==> src/rtl/nn_fp_pkg.sv <==
// nn_fp_pkg: shared fp32 type, constants, default core latencies and update FSM states
package nn_fp_pkg;
    typedef logic [31:0] fp32_t;
    localparam fp32_t FP_ZERO = 32'h0000_0000;
    localparam fp32_t FP_ONE = 32'h3F80_0000;
    localparam int DEF_ADD_LAT = 7;
    localparam int DEF_MUL_LAT = 5;
    typedef enum logic [2:0] {IDLE, ERR, SCALE, ISSUE, DRAIN, DONE} wu_state_e;
endpackage

==> src/rtl/weight_update_engine_if.sv <==
// weight_update_engine_if: controller-side request/operand/status bundle of the weight update engine
//   master: drives iSTART, iLOAD, iLOAD_DATA, iTEACH, iOUTPUT, iLEARN_RATE, iMID_VALUE
//   slave : drives oBUSY, oDONE, oWEIGHT
interface weight_update_engine_if #(parameter int N_MID = 4);
    import nn_fp_pkg::*;
    logic iSTART;
    logic iLOAD;
    logic [N_MID*32-1:0] iLOAD_DATA;
    fp32_t iTEACH;
    fp32_t iOUTPUT;
    fp32_t iLEARN_RATE;
    logic [N_MID*32-1:0] iMID_VALUE;
    logic oBUSY;
    logic oDONE;
    logic [N_MID*32-1:0] oWEIGHT;
    modport master (output iSTART, iLOAD, iLOAD_DATA, iTEACH, iOUTPUT, iLEARN_RATE, iMID_VALUE,
                    input oBUSY, oDONE, oWEIGHT);
    modport slave (input iSTART, iLOAD, iLOAD_DATA, iTEACH, iOUTPUT, iLEARN_RATE, iMID_VALUE,
                   output oBUSY, oDONE, oWEIGHT);
endinterface

==> src/rtl/fp_add_sub.sv <==
// fp_add_sub: fixed-latency fp32 adder/subtractor (truncating, zero/denormal inputs treated as zero)
//   iCLK        : clock (pipeline is not reset)
//   iSUB        : 1 computes iA - iB, 0 computes iA + iB
//   iA, iB      : operands
//   oRESULT     : result, LAT cycles after the operands
module fp_add_sub
    import nn_fp_pkg::*;
#(
    parameter int LAT = DEF_ADD_LAT
) (
    input logic iCLK,
    input logic iSUB,
    input fp32_t iA,
    input fp32_t iB,
    output fp32_t oRESULT
);
    fp32_t b, hi, lo, res;
    fp32_t pipe [LAT];
    logic [7:0] d;
    logic [27:0] mx, my, ms, norm;
    int p;
    always_comb begin
        b = {iB[31] ^ iSUB, iB[30:0]};
        hi = (b[30:0] > iA[30:0]) ? b : iA;
        lo = (b[30:0] > iA[30:0]) ? iA : b;
        d = hi[30:23] - lo[30:23];
        mx = {2'b01, hi[22:0], 3'b000};
        my = (d > 8'd26) ? '0 : ({2'b01, lo[22:0], 3'b000} >> d);
        ms = (hi[31] == lo[31]) ? mx + my : mx - my;
        p = 0;
        for (int i = 0; i < 27; i++) if (ms[i]) p = i;
        norm = ms << (26 - p);
        res = ms[27] ? {hi[31], hi[30:23] + 8'd1, 23'(ms >> 4)}
                     : {hi[31], hi[30:23] - 8'(26 - p), 23'(norm >> 3)};
        res = (lo[30:23] == 8'd0) ? hi : (ms == '0) ? FP_ZERO : res;
    end
    always_ff @(posedge iCLK) begin
        pipe[0] <= res;
        for (int i = 1; i < LAT; i++) pipe[i] <= pipe[i-1];
    end
    assign oRESULT = pipe[LAT-1];
endmodule

==> src/rtl/fp_mult.sv <==
// fp_mult: fixed-latency fp32 multiplier (truncating, zero/denormal inputs give +0)
//   iCLK        : clock (pipeline is not reset)
//   iA, iB      : operands
//   oRESULT     : product, LAT cycles after the operands
module fp_mult
    import nn_fp_pkg::*;
#(
    parameter int LAT = DEF_MUL_LAT
) (
    input logic iCLK,
    input fp32_t iA,
    input fp32_t iB,
    output fp32_t oRESULT
);
    logic [47:0] pm;
    logic [7:0] e;
    fp32_t res;
    fp32_t pipe [LAT];
    always_comb begin
        pm = {24'd0, 1'b1, iA[22:0]} * {24'd0, 1'b1, iB[22:0]};
        e = iA[30:23] + iB[30:23] - 8'd127 + {7'd0, pm[47]};
        res = (iA[30:23] == 8'd0 || iB[30:23] == 8'd0) ? FP_ZERO
            : {iA[31] ^ iB[31], e, pm[47] ? 23'(pm >> 24) : 23'(pm >> 23)};
    end
    always_ff @(posedge iCLK) begin
        pipe[0] <= res;
        for (int i = 1; i < LAT; i++) pipe[i] <= pipe[i-1];
    end
    assign oRESULT = pipe[LAT-1];
endmodule

==> src/rtl/wu_tag_pipe.sv <==
// wu_tag_pipe: {valid, index} shift register tracking an FP core's issue-to-result alignment
//   iCLK, iRST_N    : clock, asynchronous active-low reset
//   iVALID, iIDX    : tag entering with the issued operation
//   oVALID, oIDX    : same tag, LAT cycles later, alongside the core result
module wu_tag_pipe #(
    parameter int LAT = 1,
    parameter int IW = 1
) (
    input logic iCLK,
    input logic iRST_N,
    input logic iVALID,
    input logic [IW-1:0] iIDX,
    output logic oVALID,
    output logic [IW-1:0] oIDX
);
    logic [LAT-1:0] vld;
    logic [IW-1:0] idx [LAT];
    always_ff @(posedge iCLK or negedge iRST_N) begin
        if (!iRST_N) begin
            vld <= '0;
            for (int i = 0; i < LAT; i++) idx[i] <= '0;
        end else begin
            vld[0] <= iVALID;
            idx[0] <= iIDX;
            for (int i = 1; i < LAT; i++) begin
                vld[i] <= vld[i-1];
                idx[i] <= idx[i-1];
            end
        end
    end
    assign oVALID = vld[LAT-1];
    assign oIDX = idx[LAT-1];
endmodule

==> src/rtl/weight_update_engine.sv <==
// weight_update_engine: delta-rule update w[k] += eta*(teach-output)*mid[k] on one shared adder and multiplier
//   iCLK, iRST_N : clock, asynchronous active-low reset
//   bus (slave)  : iSTART/iLOAD requests and operands in; oBUSY, oDONE, registered oWEIGHT out
module weight_update_engine
    import nn_fp_pkg::*;
#(
    parameter int N_MID = 4,
    parameter int ADD_LAT = DEF_ADD_LAT,
    parameter int MUL_LAT = DEF_MUL_LAT,
    parameter int DW = 32
) (
    input logic iCLK,
    input logic iRST_N,
    weight_update_engine_if.slave bus
);
    localparam int IW = N_MID > 1 ? $clog2(N_MID) : 1;
    localparam int LMAX = ADD_LAT > MUL_LAT ? ADD_LAT : MUL_LAT;
    localparam int CW = $clog2((LMAX > N_MID ? LMAX : N_MID) + 1);
    wu_state_e state, nextState;
    logic [CW-1:0] cnt;
    fp32_t [N_MID-1:0] weight, mid;
    fp32_t teach, outVal, eta, midSel, wSel, addA, addB, addR, mulA, mulB, mulR;
    logic [DW-1:0] scale;
    logic issue, addSub, mulV, addV;
    logic [IW-1:0] mulIdx, addIdx;
    always_ff @(posedge iCLK or negedge iRST_N) begin
        if (!iRST_N) begin
            state <= IDLE;
            cnt <= '0;
        end else begin
            state <= nextState;
            cnt <= (nextState != state) ? '0 : cnt + CW'(1);
        end
    end
    // Channels retire in issue order, so the last index leaving the adder means both pipes are empty.
    always_comb begin
        nextState = state;
        case (state)
            IDLE:    nextState = (bus.iSTART && !bus.iLOAD) ? ERR : IDLE;
            ERR:     nextState = (cnt == CW'(ADD_LAT - 1)) ? SCALE : ERR;
            SCALE:   nextState = (cnt == CW'(MUL_LAT - 1)) ? ISSUE : SCALE;
            ISSUE:   nextState = (cnt == CW'(N_MID - 1)) ? DRAIN : ISSUE;
            DRAIN:   nextState = (addV && addIdx == IW'(N_MID - 1)) ? DONE : DRAIN;
            default: nextState = IDLE;
        endcase
    end
    // The scale factor leaves the multiplier only in the first ISSUE cycle; it is used directly then and held in scale after.
    always_comb begin
        issue = state == ISSUE;
        addSub = state == ERR;
        midSel = mid[0];
        wSel = weight[0];
        for (int k = 0; k < N_MID; k++) begin
            if (cnt == CW'(k)) midSel = mid[k];
            if (mulIdx == IW'(k)) wSel = weight[k];
        end
        addA = addSub ? teach : wSel;
        addB = addSub ? outVal : mulR;
        mulA = (state == SCALE) ? addR : (issue && cnt == '0) ? mulR : scale;
        mulB = (state == SCALE) ? eta : midSel;
    end
    always_ff @(posedge iCLK or negedge iRST_N) begin
        if (!iRST_N) begin
            weight <= '0;
            mid <= '0;
            teach <= FP_ZERO;
            outVal <= FP_ZERO;
            eta <= FP_ZERO;
            scale <= '0;
        end else begin
            if (state == IDLE && bus.iLOAD) weight <= bus.iLOAD_DATA;
            if (state == IDLE && bus.iSTART && !bus.iLOAD) begin
                teach <= bus.iTEACH;
                outVal <= bus.iOUTPUT;
                eta <= bus.iLEARN_RATE;
                mid <= bus.iMID_VALUE;
            end
            if (issue && cnt == '0) scale <= mulR;
            for (int k = 0; k < N_MID; k++) if (addV && addIdx == IW'(k)) weight[k] <= addR;
        end
    end
    wu_tag_pipe #(.LAT(MUL_LAT), .IW(IW)) mulTags (
        .iCLK(iCLK), .iRST_N(iRST_N), .iVALID(issue), .iIDX(IW'(cnt)), .oVALID(mulV), .oIDX(mulIdx)
    );
    wu_tag_pipe #(.LAT(ADD_LAT), .IW(IW)) addTags (
        .iCLK(iCLK), .iRST_N(iRST_N), .iVALID(mulV), .iIDX(mulIdx), .oVALID(addV), .oIDX(addIdx)
    );
    fp_add_sub #(.LAT(ADD_LAT)) adder (.iCLK(iCLK), .iSUB(addSub), .iA(addA), .iB(addB), .oRESULT(addR));
    fp_mult #(.LAT(MUL_LAT)) mult (.iCLK(iCLK), .iA(mulA), .iB(mulB), .oRESULT(mulR));
    assign bus.oBUSY = state != IDLE && state != DONE;
    assign bus.oDONE = state == DONE;
    assign bus.oWEIGHT = weight;
endmodule
==> src/flat_wrapper.sv <==
// flat-port wrapper written by rule: the top's interface ports become plain ports
module weight_update_engine_flat import nn_fp_pkg::*;
#(
    parameter int N_MID = 4,
    parameter int ADD_LAT = DEF_ADD_LAT,
    parameter int MUL_LAT = DEF_MUL_LAT,
    parameter int DW = 32
)
  (iCLK, iRST_N, bus_iSTART, bus_iLOAD, bus_iLOAD_DATA, bus_iTEACH, bus_iOUTPUT, bus_iLEARN_RATE, bus_iMID_VALUE, bus_oBUSY, bus_oDONE, bus_oWEIGHT);
  weight_update_engine_if #(.N_MID(N_MID)) bus_i ();
  input logic iCLK;
  input logic iRST_N;
  input wire logic [$bits(bus_i.iSTART)-1:0] bus_iSTART;
  input wire logic [$bits(bus_i.iLOAD)-1:0] bus_iLOAD;
  input wire logic [$bits(bus_i.iLOAD_DATA)-1:0] bus_iLOAD_DATA;
  input wire logic [$bits(bus_i.iTEACH)-1:0] bus_iTEACH;
  input wire logic [$bits(bus_i.iOUTPUT)-1:0] bus_iOUTPUT;
  input wire logic [$bits(bus_i.iLEARN_RATE)-1:0] bus_iLEARN_RATE;
  input wire logic [$bits(bus_i.iMID_VALUE)-1:0] bus_iMID_VALUE;
  output wire logic [$bits(bus_i.oBUSY)-1:0] bus_oBUSY;
  output wire logic [$bits(bus_i.oDONE)-1:0] bus_oDONE;
  output wire logic [$bits(bus_i.oWEIGHT)-1:0] bus_oWEIGHT;
  assign bus_i.iSTART = bus_iSTART;
  assign bus_i.iLOAD = bus_iLOAD;
  assign bus_i.iLOAD_DATA = bus_iLOAD_DATA;
  assign bus_i.iTEACH = bus_iTEACH;
  assign bus_i.iOUTPUT = bus_iOUTPUT;
  assign bus_i.iLEARN_RATE = bus_iLEARN_RATE;
  assign bus_i.iMID_VALUE = bus_iMID_VALUE;
  assign bus_oBUSY = bus_i.oBUSY;
  assign bus_oDONE = bus_i.oDONE;
  assign bus_oWEIGHT = bus_i.oWEIGHT;
  weight_update_engine #(.N_MID(N_MID), .ADD_LAT(ADD_LAT), .MUL_LAT(MUL_LAT), .DW(DW)) u_core (.iCLK(iCLK), .iRST_N(iRST_N), .bus(bus_i));
endmodule
==> config.mk <==
export PLATFORM = ihp-sg13g2
export DESIGN_NAME = weight_update_engine_flat
export DESIGN_NICKNAME = d
export VERILOG_FILES = /design/src/rtl/nn_fp_pkg.sv /design/src/rtl/weight_update_engine_if.sv /design/src/rtl/fp_add_sub.sv /design/src/rtl/fp_mult.sv /design/src/rtl/wu_tag_pipe.sv /design/src/rtl/weight_update_engine.sv /design/src/flat_wrapper.sv
export SDC_FILE = /design/constraint.sdc
export NUM_CORES = 2
export LEC_CHECK = 0
export BUFFER_PORTS_ARGS = -buffer_cell sg13g2_buf_4
export CORE_MARGIN = 20
export CORE_UTILIZATION = 30
export CTS_BUF_LIST = sg13g2_buf_2
export CTS_CLUSTER_SIZE = 7
export DETAILED_ROUTE_END_ITERATION = 16
export PLACE_DENSITY = 0.54
export REMOVE_ABC_BUFFERS = 1
export SLEW_MARGIN = 5
export SYNTH_ARGS = -nofsm -noshare
export SYNTH_HDL_FRONTEND = slang
export SYNTH_SLANG_ARGS = --single-unit
==> constraint.sdc <==
create_clock -name iCLK -period 6.75 [get_ports iCLK]
set_input_delay 1.0125 -clock iCLK [delete_from_list [all_inputs] [get_ports iCLK]]
set_output_delay 1.0125 -clock iCLK [all_outputs]
set_load 0.005 [all_outputs]
After elaboration in Yosys (flattened, before gate mapping). Memory sizes are Yosys's and may differ from the RTL's. Cells that the tools add are included.

Memory bits (writable): 384. Bits of input ports: 356. Logic and storage cells: 148. Bits in registers: 426. Memories kept: 2. Memory bits (read-only): 0. Latch bits: 0.

Memory list: u_core.adder.pipe (depth 7, width 32, rd ports 7, clocked after memory_dff 0, wr ports 7, RTL line fp_add_sub.sv:18) `fp32_t pipe [LAT];`; u_core.mult.pipe (depth 5, width 32, rd ports 5, clocked after memory_dff 0, wr ports 5, RTL line fp_mult.sv:18) `fp32_t pipe [LAT];`.

$mul: 1. Shift-type cells: 2. Reduce and logical (&&, ||, !) cells: 24. Equal/unequal tests: 19. Muxes and demuxes: 58. Divide/modulo/power cells: 0. Bitwise logic cells: 2. $lt $le $gt $ge: 2. Add/subtract/negate cells: 10.

Operator list (number): two-way mux 32 bit (40); two-way mux 128 bit (1); two-way mux 28 bit (2); multiplier 24 x 24 -> 48 bit (1); << shifter 28 x 32 -> 26 bit (1); subtractor 6 x 32 -> 32 bit (first input constant) (1); > comparator 31 bit (1); two-way mux 31 bit (1); adder 27 x 28 -> 28 bit (1); logical NOT 28 bit (1); right shift 27 x 8 -> 28 bit (1); subtractor 27 x 28 -> 28 bit (1); logical NOT 8 bit (3); two-way mux 23 bit (1); subtractor 8 bit (2); two-way mux 3 bit (5); case mux 3 bit (5 select lines) (1); equality test 3 x 2 -> 1 bit (second input constant) (4); equality test 3 bit (second input constant) (4); logical AND 1 bit (10); adder 8 x 1 -> 8 bit (1); adder 8 x 1 -> 8 bit (second input constant) (1); adder 8 bit (1); equality test 2 bit (second input constant) (4); other kinds (17) (29).

Depth between registers and ports, before layout.
Depth in word-level cells: 43. Mapped depth: 58. Gate-level depth less buffers: 36.

By module. Synthesis repeated with hierarchy kept, for this count alone.

Cells, all modules: 9064. Area total of the unflattened synthesis: 131320.8 um^2.

Modules (own cells, without submodules): fp_mult (cells each 5411, instances 1, area each 61214.2 um^2); weight_update_engine (cells each 1401, instances 1, area each 36004.3 um^2); fp_add_sub (cells each 2212, instances 1, area each 32309.6 um^2); wu_tag_pipe at u_core.addTags (cells each 23, instances 1, area each 1043.3 um^2); wu_tag_pipe at u_core.mulTags (cells each 17, instances 1, area each 749.3 um^2).

Worst setup path before layout. No wires, ideal clock.

Path kind: flip-flop to flip-flop. Start: register u_core.state[0]. End: memory u_core.adder.pipe[0][29] (netlist name). Setup slack: 0.812 ns. Cell stages (with the launch flop): 57. Arrival: 5.818 ns. Data required time: 6.630 ns. Buffers on the path: 20. Library setup time: 0.120 ns. Cell sequence: dfrbpq_1 buf_16 nor2b_2 buf_8 nand2_2 buf_8 mux2_1 buf_2 nand2b_1 buf_4 nand3b_1 buf_4 nor2_1 and4_1 buf_2 a221oi_1 a221oi_1 buf_4 (+21 left out) nor4_1 nor4_1 o21ai_1 buf_4 and2_1 buf_4 o21ai_1 nand3_1 buf_2 a21o_1 o21ai_1 a21oi_1 buf_4 a21o_1 a21oi_2 a21oi_1 mux2_1 nor2_1.

RTL lines: start: declaration (RTL line weight_update_engine.sv:19) `wu_state_e state, nextState;`; start signal: assignment (RTL line weight_update_engine.sv:31) `state <= nextState;`; end: declaration (RTL line fp_add_sub.sv:18).

==> out/qor.txt <==
Top-area cell type share of the netlist area = 28.5%
Wire per inst = 33.7 um
Vias in the first global route = 79,931
Top cells by area, synth = dfrbpq_1, xnor2_1, mux2_1, o21ai_1, a21oi_1
Clock transition at path regs = 60 ps
Final Max Slew Viols = 0
Post-route ant nets = 0
CP endpoint kind = flip-flop
PortBufs = 485
Seq cells post-synth = 810
Critical setup path kind = reg2reg
Tmin final = 6840 ps
Cell at the slowest stage of the critical path = a221oi_1
Failing checks = fanout limit, setup timing
First-pass GRT wire length = 628,000 um
RSZ-0062 raised after global routing = yes
Cell taking the most area after synthesis = dfrbpq_1
Area of the die = 0.520 mm2
Vias/cell = 6.31
Seq/Total Area, Yosys = 28.5%
Final Wtd Congestion = 0.618
Clk sinks = 810
Routed wl Metal3 = 214,000 um
Cells after synthesis = 10,149
Commonest non-fill, non-tap cell in the layout = buf_1
Worst Skew = 94.5 ps
Placed cell count = 12,512
Core area = 0.461 mm2
I/O Pins = 486
Synthesized area = 0.139 mm2
Crit-path max cell delay = 280 ps
Wire length on Metal4 = 27,400 um
Share of cells above drive strength 1 = 13.8%
Clock Latency Late Sink = 830 ps
Post-route clock period utilization = 101%
Max FO, Critical Path = 8
Vias = 83,037
Initial Utilization = 30.2%
Tap Count = 0
Final nets = 13,413
Total GRT Usage = 10.4%
YS warnings = 2
Num rows = 179
Number of distinct library cells after synthesis = 44
Setup violators final = 3
Crit start category = flip-flop
Worst r2r src = u_core.state[0]$_DFF_PN0_
Initial antenna violation count = 6
Mean Syn Cell Area = 13.7 um2
Worst min path class = reg2reg
Number of remaining DRC errors = 0
Worst Path Required = 7390 ps
TritonCTS clock tree = built
Max-cap violations = 0
Global route total overflow = 0
Arrival time of the worst setup path = 7480 ps
Slew headroom = 69.6%
CTS Buf Count = 231
Final hold violations = 0
Max-fanout violation count = 1
Root Buffer = buf_2
HP Start = u_core.adder.pipe[5][1]$_DFF_P_
Layout Area Growth over Synthesis = 20.2%
Buffers and inverters on the worst path = 13
Run status = complete, but fails checks
Drt pass-1 iters = 6
Dpl hpwl = 376,000 um
CTS max path bufs = 4
Largest net degree at the start of global routing = 17
Die Ht = 721 um
Drt initial violations = 5,753
DRT Metal2 WL = 199,000 um
Post-Layout Cell Count = 13,158
Final Routed Wirelength = 443,000 um
Actual slew at the worst max-slew pin = 762 ps
Crit path max-delay family = compound AO/OA/AOI/OAI gates
Chip Width = 721 um
Fmax = 146 MHz
Critical Path Start = u_core.state[0]$_DFF_PN0_
Most frequent cells in the layout = buf_1, nor2_1, nand2_1
Ys flop type = dfrbpq_1
H-tree depth = 5
Min setup slack post-route = -92.1 ps
[state kept, by name, summed over array words and instances (netlist names)]
signal,cells
u_core.mulTags.vld,5
u_core.mulTags.idx,8
u_core.teach,32
u_core.mult.pipe,160
u_core.eta,32
u_core.mulTags.oIDX,2
u_core.state,3
u_core.cnt,3
u_core.addTags.vld,7
u_core.adder.pipe,224
u_core.mid,128
u_core.addTags.oIDX,2
u_core.addTags.idx,12
u_core.bus.oWEIGHT,128
u_core.scale,32
u_core.outVal,32
[synthesized netlist by cell type (2+ instances only)]
cell and number:
nor2_1 921, nand2_1 848, o21ai_1 829, dfrbpq_1 810, buf_1 784, a21oi_1 773
xnor2_1 728, mux2_1 464, buf_2 327, nor3_1 315, and2_1 301, a21o_1 285
nand3_1 270, xor2_1 251, a221oi_1 228, a22oi_1 225, buf_4 211, inv_1 195
nand2b_1 186, or2_1 164, nand4_1 143, buf_8 133, or3_1 124, nor2b_1 102
nor4_1 100, and3_1 74, and4_1 61, nor3_2 60, mux4_1 52, or4_1 52
nor4_2 44, nand3b_1 33, a21oi_2 23, nor2_2 15, nand2_2 6, buf_16 3
nor2b_2 2
[logic make-up after synthesis]
kind of cell	after synthesis	synth area share (%)
other	1	0.00522
buffers and inverters	1656	11.6
flip-flops	810	28.5
XOR/XNOR	979	10.2
AO/OA/AOI/OAI	2363	17.4
multiplexers	517	7.49
AND/OR/NAND/NOR	3823	24.7
[area by class of cell]
cell class | count | area [um2]
repair buffers | 3751 | 36700
multi-input cells | 7682 | 84100
flip-flops and latches | 810 | 39700
tie cells | 384 | 2790
inverters | 197 | 1080
fillers | 30096 | 293000
diodes | 1 | 5.44
clock buffers | 241 | 2190
clock inverters | 92 | 553
[routing by layer]
layer | track usage, % | vias to the layer above | part of all wire (%)
Metal2 | 22.5 | 38707 | 45
Metal3 | 18.5 | 3408 | 48
Metal1 | - | 40789 | -
Metal5 | 0.153 | - | 0.56
Metal4 | 0.878 | 133 | 6.2
[per-stage QoR]
step / setup WS, ps / setup TNS, ps / hold WS, ps / util [%] / cell area, um2
after CTS: -6.77 / -6.77 / 137 / 35.7 / 164000
after global placement: -183 / -1870 / 184 / 34.8 / 160000
after detailed placement: -324 / -6010 / 184 / 34.8 / 160000
after floorplan: -7270 / -742590 / 184 / - / 127000
final: -92.1 / -173 / 146 / 36.3 / 167000
after global routing: -565 / -10080 / 125 / 36.3 / 167000
[worst paths after layout]
| path | end | slack (ps) | depth (start not counted) |
|---|---|---|---|
| setup reg to reg | u_core.mult.pipe[0][27]$_SDFF_PP0_ | -90 | 49 |
| max in group asynchronous | u_core.scale[5]$_DFF_PN0_ | 4320 | 8 |
| setup / recovery | u_core.mult.pipe[0][27]$_SDFF_PP0_ | -90 | 49 |
| hold / removal | u_core.adder.pipe[6][1]$_DFF_P_ | 150 | 0 |
| hold reg to reg | u_core.adder.pipe[6][1]$_DFF_P_ | 150 | 0 |
| min in group asynchronous | u_core.addTags.idx[13]$_DFF_PN0_ | 770 | 2 |
[what timing repair did]
| item | in CTS | in global routing |
|---|---|---|
| hold buffers | 0 | 0 |
| resized for setup | 81 | 248 |
| pin swaps | 134 | 285 |
| setup buffers | 118 | 217 |
| endpoints found under the setup margin | 52 | 60 |
Power is left out: the tool's default activity adds up to more than one toggle a clock period on the data nets, which glitch-free logic cannot reach.
